### src/rtl/serial_addsub.sv
// -----------------------------------------------------------------------------
// serial_addsub
//   Bit-serial unsigned adder/subtractor. One full-adder / full-subtractor cell
//   and a carry/borrow register process one operand bit per clock, LSB first.
//   The per-bit results collect in an internal shift register. The block
//   publishes the word on RESULT only when the run completes.
//
//   Optional feature macro: SERIAL_ADDSUB_OVF_EN
//     defined     -> ovf_o port exists and reports two's-complement overflow
//     not defined -> no ovf_o port and no overflow logic
//
// Ports
//   clk       in   1      rising-edge clock
//   rst_n     in   1      asynchronous active-low reset
//   start_i   in   1      operation request; operands sampled when accepted
//   mode_i    in   1      0 = A+B, 1 = A-B (sampled with start_i)
//   a_i       in   WIDTH  operand A (sampled with start_i)
//   b_i       in   WIDTH  operand B (sampled with start_i)
//   busy_o    out  1      high while the serial run is in progress
//   done_o    out  1      one-cycle pulse; result_o/cout_o valid
//   result_o  out  WIDTH  sum/difference modulo 2^WIDTH, held until next run
//   cout_o    out  1      carry out (add) / borrow out, i.e. A<B (sub)
//   ovf_o     out  1      signed overflow (only with SERIAL_ADDSUB_OVF_EN)
// -----------------------------------------------------------------------------
module serial_addsub #(
  parameter int WIDTH = 4
) (
  input  logic             clk,
  input  logic             rst_n,
  input  logic             start_i,
  input  logic             mode_i,
  input  logic [WIDTH-1:0] a_i,
  input  logic [WIDTH-1:0] b_i,
  output logic             busy_o,
  output logic             done_o,
  output logic [WIDTH-1:0] result_o,
  output logic             cout_o
`ifdef SERIAL_ADDSUB_OVF_EN
  ,
  output logic             ovf_o
`endif
);

  localparam int CW = $clog2(WIDTH);
  localparam logic [CW-1:0] LAST_BIT = CW'(WIDTH - 1);

  typedef enum logic [1:0] {
    S_IDLE = 2'd0,
    S_RUN  = 2'd1,
    S_FIN  = 2'd2
  } state_e;

  state_e           state_q;
  logic [WIDTH-1:0] a_sh_q;
  logic [WIDTH-1:0] b_sh_q;
  logic             mode_q;
  logic             carry_q;
  logic [CW-1:0]    cnt_q;
  // Holds the low WIDTH-1 result bits of the run in progress. The final bit
  // joins them on the last edge and the whole word moves to result_q.
  logic [WIDTH-2:0] acc_q;
  logic [WIDTH-1:0] result_q;
  logic             cout_q;
  logic             busy_q;
  logic             done_q;
`ifdef SERIAL_ADDSUB_OVF_EN
  logic             ovf_q;
`else
  // Overflow tracking is not built in this configuration.
`endif

  // Single FA/FS cell acting on the current LSBs of the operand shift regs.
  logic             a_bit;
  logic             b_bit;
  logic             bit_d;
  logic             carry_d;
  logic [WIDTH-1:0] word_d;

  // NOTE: each variable gets a default at the top of always_comb, so no path
  // can leave it unassigned and infer a latch.
  always_comb begin
    a_bit   = a_sh_q[0];
    b_bit   = b_sh_q[0];
    bit_d   = a_bit ^ b_bit ^ carry_q;
    carry_d = (a_bit & b_bit) | (carry_q & (a_bit ^ b_bit));
    if (mode_q) begin
      // Borrow: the stage must borrow if b exceeds a, or if they are equal
      // and a borrow is already pending.
      carry_d = (~a_bit & b_bit) | (~(a_bit ^ b_bit) & carry_q);
    end
    word_d = {bit_d, acc_q};
  end

  // NOTE: sequential state uses non-blocking assignments only, so every
  // register samples the pre-edge values of the others.
  always_ff @(posedge clk or negedge rst_n) begin
    if (!rst_n) begin
      state_q  <= S_IDLE;
      a_sh_q   <= '0;
      b_sh_q   <= '0;
      mode_q   <= 1'b0;
      carry_q  <= 1'b0;
      cnt_q    <= '0;
      acc_q    <= '0;
      result_q <= '0;
      cout_q   <= 1'b0;
      busy_q   <= 1'b0;
      done_q   <= 1'b0;
`ifdef SERIAL_ADDSUB_OVF_EN
      ovf_q    <= 1'b0;
`endif
    end else begin
      done_q <= 1'b0;
      case (state_q)
        // FIN behaves like IDLE for acceptance, so back-to-back operations
        // skip the idle cycle.
        S_IDLE, S_FIN: begin
          if (start_i) begin
            a_sh_q  <= a_i;
            b_sh_q  <= b_i;
            mode_q  <= mode_i;
            carry_q <= 1'b0;
            cnt_q   <= '0;
            busy_q  <= 1'b1;
            state_q <= S_RUN;
          end else begin
            state_q <= S_IDLE;
          end
        end

        S_RUN: begin
          a_sh_q  <= a_sh_q >> 1;
          b_sh_q  <= b_sh_q >> 1;
          acc_q   <= word_d[WIDTH-1:1];
          carry_q <= carry_d;
          cnt_q   <= cnt_q + CW'(1);
          if (cnt_q == LAST_BIT) begin
            result_q <= word_d;
            cout_q   <= carry_d;
`ifdef SERIAL_ADDSUB_OVF_EN
            // Overflow is set when the carry into the MSB differs from the
            // carry out of the MSB.
            ovf_q    <= carry_q ^ carry_d;
`endif
            busy_q   <= 1'b0;
            done_q   <= 1'b1;
            state_q  <= S_FIN;
          end
        end

        default: begin
          busy_q  <= 1'b0;
          state_q <= S_IDLE;
        end
      endcase
    end
  end

  assign busy_o   = busy_q;
  assign done_o   = done_q;
  assign result_o = result_q;
  assign cout_o   = cout_q;
`ifdef SERIAL_ADDSUB_OVF_EN
  assign ovf_o    = ovf_q;
`endif

endmodule
### config.mk
export PLATFORM = ihp-sg13g2
export DESIGN_NAME = serial_addsub
export DESIGN_NICKNAME = d
export VERILOG_FILES = /design/src/rtl/serial_addsub.sv
export SDC_FILE = /design/constraint.sdc
export NUM_CORES = 1
export LEC_CHECK = 0
export BUFFER_PORTS_ARGS = -buffer_cell sg13g2_buf_2
export CAP_MARGIN = 40
export CORE_AREA = 20 20 83 86
export CTS_CLUSTER_DIAMETER = 80
export DETAILED_ROUTE_END_ITERATION = 10
export DIE_AREA = 0 0 103 106
export MAX_ROUTING_LAYER = Metal4
export PLACE_DENSITY = 0.74
export REMOVE_ABC_BUFFERS = 1
export SLEW_MARGIN = 20
export SYNTH_ARGS = -nofsm -noshare
export SYNTH_HDL_FRONTEND = slang
export SYNTH_SLANG_ARGS = --single-unit
### constraint.sdc
create_clock -name clk -period 1 [get_ports clk]
set_input_delay 0.3 -clock clk [delete_from_list [all_inputs] [get_ports clk]]
set_output_delay 0.3 -clock clk [all_outputs]
set_load 0.05 [all_outputs]
# After elaboration in Yosys (flattened, before gate mapping)
# Cells that the tools add are included.
# W data, S select, Z words.
word_totals:
  regBits: 24
  out_inout_bits: 7
  elab_cells: 51
op_classes:
  addsub: 1
  eq_ne: 5
  n_mux: 17
  n_bitwise: 10
  n_reduce_logical: 7
op_table:
  columns: ["op", "n"]
  rows:
  - ["$pmux W4 S2", 2]
  - ["$mux W4", 2]
  - ["$pmux W2 S2", 2]
  - ["$reduce_and A2 Y1", 4]
  - ["$mux W1", 7]
  - ["$and A1 B1 Y1", 4]
  - ["$eq A2 B2 Y1 const B", 2]
  - ["$mux W2", 2]
  - ["$ne A2 B2 Y1 const B", 2]
  - ["$pmux W1 S2", 2]
  - ["$add A2 B1 Y2 const B", 1]
  - ["$eq A2 B1 Y1 const B", 1]
  - ["$logic_not A2 Y1", 1]
  - ["$not A1 Y1", 2]
  - ["$or A1 B1 Y1", 2]
  - ["$reduce_bool A2 Y1", 1]
  - ["$reduce_or A2 Y1", 1]
  - ["$xor A1 B1 Y1", 2]

# Logic depth before layout (Yosys ltp)
# Gate-level depths: netlist of run 1.
logic_depth:
  depth_word: 6
  mapped_depth: 6

# Least setup slack after synthesis of run 1
# No wires, ideal clock.
synth_path:
  path_type: "register to register"
  from: "register state_q[0]"
  to: "register result_q[0] (netlist: result_o[0])"
  setup_time_ns: 0.123
  t_arrival_ns: 0.719
  required_time_ns: 0.877
  slack_ns: 0.157
  stages_incl_launch_ff: 6
  n_path_buf: 2
  period_less_slack_ns: 0.843
  cell_sequence: "dfrbpq_1 nor2b_2 buf_8 and3_1 buf_8 mux2_1"
synth_via:
  elab_chain_cells: 2
synth_lines:
  columns: ["element", "line", "rtl"]
  rows:
  - ["from (decl)", "53", "state_e state_q;"]
  - ["from (signal assigned)", "98", "state_q <= S_IDLE;"]
  - ["from (signal assigned)", "125", "state_q <= S_RUN;"]
  - ["from (signal assigned)", "127", "state_q <= S_IDLE;"]
  - ["$eq A2 B1 Y1", "114", "case (state_q)"]
  - ["$reduce_and A2 Y1 (no line)", null, null]
  - ["to (signal assigned)", "138", "result_q <= word_d;"]
  - ["to (decl)", "62", "logic [WIDTH-1:0] result_q;"]
# No other way between the ends.
# A chain may end at the register's enable or synchronous reset.

# Worst setup path in the final report of run 1
layout_path:
  from: "register state_q[1]"
  to: "register b_sh_q[1]"
layout_via:
  elab_chain_cells: 4
layout_lines:
  columns: ["element", "line", "rtl"]
  rows:
  - ["$eq A2 B2 Y1 / $logic_not A2 Y1 (equally long branches)", "114", null]
  - ["$reduce_or A2 Y1", "114", null]
  - ["$ne A2 B2 Y1 (no line) / $reduce_bool A2 Y1 (equally long branches)", null, null]
  - ["$reduce_and A2 Y1 (no line)", null, null]
  - ["to (signal assigned)", "120", "b_sh_q <= b_i;"]
  - ["to (signal assigned)", "133", "b_sh_q <= b_sh_q >> 1;"]
  - ["to (decl)", "55", "logic [WIDTH-1:0] b_sh_q;"]
# Several ways; a longest one is shown, not always the timed one.

==> results of run 1 <==
==> critical path, delay by kind of cell, from the launching register on <==
kind                   cells  cell delay, ns
buffers and inverters      2            0.29
and+or+nand+nor            2            0.12
AOI/OAI and AO/OA          1            0.10
DFF                        1            0.26
==> power groups by stage <==
stage | combinational (W) | clock [W] | sequential [W]
4_1_cts | 0.00115 | 0.000299 | 0.00211
3_5_place_dp | 0.00115 | 0 | 0.00213
2_1_floorplan | 0.000641 | 0 | 0.00230
3_3_place_gp | 0.00113 | 0 | 0.00212
5_1_grt | 0.00126 | 0.000330 | 0.00214
6_report | 0.00113 | 0.000288 | 0.00210
==> through the flow <==
step / cell area, um2 / util
after floorplan: 1900 / -
after global placement: 2130 / 0.565
after detailed placement: 2130 / 0.565
after CTS: 2180 / 0.577
after global routing: 2180 / 0.577
final: 2180 / 0.577
==> routing by layer <==
metal   vias up  GRT usage  wire [um]  share of wire
Metal1      407          -          -              -
Metal2      307      0.102       1480           0.52
Metal3        2     0.0698       1340           0.47
Metal4        0          0         13         0.0046
Metal5        -          -          0              0
==> logic make-up after synthesis <==
group / after synthesis
mux: 10
simple gates: 26
flops: 24
compound gates: 23
buf+inv: 10
xor+xnor: 4
==> path summary, 6_finish.rpt <==
kind	endpoint	slack, ns	cells after the start
min in group asynchronous	acc_q[0]	0.34	1
max in group asynchronous	done_o	0.44	2
worst max-delay path	b_sh_q[1]	0.11	5
worst max register to register	b_sh_q[1]	0.11	5
worst min register to register	a_sh_q[2]	0.30	2
worst min-delay path	mode_q	0.29	2
==> state kept, by name, summed over array words and instances (netlist names) <==
name      cells
acc_q         3
cout_o        1
a_sh_q        4
b_sh_q        4
carry_q       1
cnt_q         2
done_o        1
state_q       2
busy_o        1
mode_q        1
result_o      4
==> layout by cell type (no fill, tap or decap), drive strengths merged <==
cell type	instances
a21o	2
a21oi	7
a22oi	7
and3	2
buf	33
dfrbpq	24
inv	6
mux2	10
nand2	12
nand2b	3
nand3	1
nor2	5
nor2b	3
o21ai	7
xnor2	4
==> cell type report <==
cell class              count  area share
clock buffers               5      0.0208
inverters                   6      0.0150
multi-input cells          63       0.316
repair buffers             28       0.109
flip-flops and latches     24       0.540
==> results.toml, run 1 <==
[finish]
ff_latch_area_mm2 = 0.00118
drive_above_1_share = 0.206
syn_to_final_growth_pct = 11.2
multi_input_area_um2 = 688
stdcell_count = 126
final_nets = 140
antenna-diode-count = 0
fill_cells = 215

[worst_hold_path]
hold_class = "in -> reg"
min_from = "mode_i"

[flow_run]
cap_viol_max_count = 0

[power_and_ir_drop]
vdd_drop_max_mv = 9.73
p_comb_frac = 0.322
power_density_mw_per_mm2 = 1620
finalPower_w = 0.00352
seq_power_share = 0.596
leakage_nw = 107
clockPowerShare = 0.082
p_int_w = 0.00253
power_switching_w = 0.000993
switching_share = 0.282

[grt]
grt_max_degree = 9
overflow = 0
grt_pass1_wl_mm = 4.86
grt_use_total = 0.0587
antenna_found_initial = 0
grt_pass1_vias = 821

[timing]
tns_ns = 0
finalHoldViolCount = 0
fin_ws_ns = 0.115
drv_fanout = 0
setup_violations = 0
worst_slew_pin_slew_ns = 0.158
clock_skew_ns = 0.00878
rsz0062_at_grt = "false"
fin_hold_ws_ns = 0.289
finalMaxSlewViolations = 0
relSlewSlack = 0.937
fmax_ghz = 1.13
fin_crit_ns = 0.885
timing.final.crit_share = 0.885

[place]
dp.cells = 121
gp_congestion = 0.626
hpwl_mm = 2.27
port_buffers = 18
pre_cts_slack_ns = 0.0923

[floorplan]
initial_core_util = 0.519
n_tap_cell = 0
std_cell_rows = 16
core-area_mm2 = 0.00377
fp.dieW_um = 103
die_y_um = 106
io_pins = 19
die_area_mm2 = 0.0109

[clock_tree]
cts_tree = "done"
clk_latency_ns = 0.20
clk_pin_slew_ns = 0.07
cts_max_level = 2
clockRootBuffer = "buf_2"
clock-sinks = 24
ctsResizeCount = 0
cts_made_buffers = 5
ctsHoldBuffers = 0
ctsLongestPathBuffers = 2
cts_setup_buffers = 0

[logic_synthesis]
synth_most_common_cell = "dfrbpq_1"
syn_avg_cell_area_um2 = 20.2
synth_area_mm2 = 0.00196
synth_mux_area_frac = 0.0926
synth_commonest_cells = "dfrbpq_1, nand2_1, mux2_1"
ys_seq_elements = 24
synthTopCellsByArea = "dfrbpq_1, mux2_1, nand2_1"
synth_ff_type = "dfrbpq_1"
synth_cell_types = 18
synth_top_cell_by_area = "dfrbpq_1"
synth-seq-area-share = 0.600
synth-xor-area-share = 0.0296
synth_top_area_frac = 0.600
yosys_warnings = 1
synth-compound-area-share = 0.117
synthSimpleGateAreaFrac = 0.112
synth_comb_area_leader = "compound AO/OA/AOI/OAI gates"
synth_cells = 97

[setup_path]
startpoint = "state_q[1]"
r2r_start = "state_q[1]"
critPathMaxStageDelay_ns = 0.26
worstPathArrival_ns = 0.97
cp_slowest_cell = "dfrbpq_1"
endpoint_kind = "flop"
start_kind = "flop"
crit_chain = "nor2b_2 > buf_1 > buf_1 > a22oi_1 > nand2_1"
critPathMaxFanout = 7
critPathKind = "reg -> reg"
crit_required_ns = 1.08
crit_path_frequent_cell = "buf_1"

[routing]
drt_first_pass_iters = 4
wl_per_cell_um = 22.5
vias_per_cell = 5.68
wirelength_mm = 2.83
drc = 0
drt_iter0_markers = 37
ant_nets = 0
route.vias.total = 716

[outcome]
status = "finished, final reports clean"
Note: power is estimated with default switching activity, not from simulation.
==> run 2, diff against run 1 <==
--- a/config.mk
+++ b/config.mk
@@ -11,8 +11,9 @@
 export CTS_CLUSTER_DIAMETER = 80
 export DETAILED_ROUTE_END_ITERATION = 10
 export DIE_AREA = 0 0 103 106
+export GPL_ROUTABILITY_DRIVEN = 0
 export MAX_ROUTING_LAYER = Metal4
-export PLACE_DENSITY = 0.74
+export PLACE_DENSITY_LB_ADDON = 0.25
 export REMOVE_ABC_BUFFERS = 1
 export SLEW_MARGIN = 20
 export SYNTH_ARGS = -nofsm -noshare
==> results.toml, run 2 (same netlist as run 1, synthesis figures left out) <==
[routing]
drt_first_pass_iters = 4
wirelength_mm = 2.82
vias_per_cell = 5.76
route.vias.total = 720
drt_iter0_markers = 45
ant_nets = 0
drc = 0
wl_per_cell_um = 22.5

[setup_path]
crit_required_ns = 0.70
crit_chain = "buf_2"
worst-path-buf-inv = 1
rr_worst_depth = 3
endpoint_kind = "output pin"
start_kind = "flop"
critPathMaxStageDelay_ns = 0.21
rr_endpoint = "result_o[2]"
path_delay_family = "flip-flops"
ff2ff_setup_slack_ns = 0.15
critPathKind = "reg -> out"
startpoint = "busy_o"
critPathMaxFanout = 3
cp_slowest_cell = "dfrbpq_1"
r2r_start = "state_q[0]"
worstPathArrival_ns = 0.56

[finish]
final_common_cell = "buf_2"
syn_to_final_growth_pct = 10.9
fill_cells = 208
drive_above_1_share = 0.216
ff_latch_area_mm2 = 0.00118
antenna-diode-count = 0
final_nets = 139
stdcell_area_mm2 = 0.00217
multi_input_area_um2 = 688
mostFrequentLayoutCells = "buf_2, dfrbpq_1, nand2_1"

[timing]
fmax_ghz = 1.16
worst_slew_pin_slew_ns = 0.174
rsz0062_at_grt = "false"
setup_violations = 0
finalHoldViolCount = 0
tns_ns = 0
fin_ws_ns = 0.141
fin_crit_ns = 0.859
finalMaxSlewViolations = 0
relSlewSlack = 0.931
timing.final.crit_share = 0.859
drv_fanout = 0
clock_skew_ns = 0.00757

[power_and_ir_drop]
vdd_drop_max_mv = 18.4
leakage_nw = 110
power_density_mw_per_mm2 = 1620

[clock_tree]
ctsResizeCount = 0
cts_setup_buffers = 0
clk_latency_ns = 0.20
clock-sinks = 24
clk_pin_slew_ns = 0.07
ctsLongestPathBuffers = 2
cts_max_level = 2
ctsHoldBuffers = 0
cts_tree = "done"
clockRootBuffer = "buf_2"
cts_made_buffers = 5

[floorplan]
initial_core_util = 0.519
die_area_mm2 = 0.0109
core-area_mm2 = 0.00377
std_cell_rows = 16
io_pins = 19
n_tap_cell = 0
die_y_um = 106
fp.dieW_um = 103

[worst_hold_path]
min_from = "b_i[3]"
hold_path_end = "b_sh_q[3]"
hold_depth = 3
hold_class = "in -> reg"

[grt]
overflow = 0
grt_pass1_wl_mm = 4.69
grt_max_degree = 9
antenna_found_initial = 0
grt_use_total = 0.0560
grt_pass1_vias = 795

[place]
hpwl_mm = 2.20
pre_cts_slack_ns = 0.0816
placed_cell_area_mm2 = 0.00213
port_buffers = 18

[flow_run]
cap_viol_max_count = 0

[outcome]
status = "finished, final reports clean"
run 2: cell count changes in the layout (fill, tap and decap cells not counted), sizes merged:
| cell | before | now |
|---|---|---|
| buf | 33 | 32 |
run 2: power by group:
| group | internal (W) | total [W] | switching [W] |
|---|---|---|---|
| sequential | 0.00191 | 0.00209 | 0.000183 |
| clock | 0.000100 | 0.000286 | 0.000186 |
| combinational | 0.000522 | 0.00115 | 0.000624 |
run 2: per-stage QoR:
| stage | cells | power [W] | hold WS, ns | utilization |
|---|---|---|---|---|
| 4_1_cts | 125 | 0.00355 | 0.278 | 0.576 |
| 3_3_place_gp | 120 | 0.00325 | 0.274 | 0.564 |
| 3_5_place_dp | 120 | 0.00328 | 0.280 | 0.564 |
| 6_report | 125 | 0.00352 | 0.287 | 0.576 |
| 5_1_grt | 125 | 0.00373 | 0.260 | 0.576 |
| 2_1_floorplan | 93 | 0.00294 | 0.262 | - |
run 2: worst max-delay path by stage:
stage,depth (start not counted),slack [ns],endpoint
6_report,1,0.14,busy_o
5_1_grt,5,0.08,a_sh_q[2]
4_1_cts,1,0.14,busy_o
3_5_place_dp,3,0.08,mode_q
3_3_place_gp,3,0.11,mode_q
2_1_floorplan,3,-0.03,result_o[0]
run 2: area by class of cell:
| type | count | area share |
|---|---|---|
| Timing Repair Buffer | 27 | 0.107 |
| Multi-Input combinational cell | 63 | 0.316 |
| Inverter | 6 | 0.0150 |
| Sequential cell | 24 | 0.541 |
| Clock buffer | 5 | 0.0209 |
run 2: metal layers:
| layer | global-route usage | vias up | wire length (um) |
|---|---|---|---|
| Metal4 | 0 | 0 | 34 |
| Metal2 | 0.0993 | 304 | 1530 |
| Metal3 | 0.0652 | 10 | 1250 |
| Metal5 | - | - | 0 |
| Metal1 | - | 406 | - |
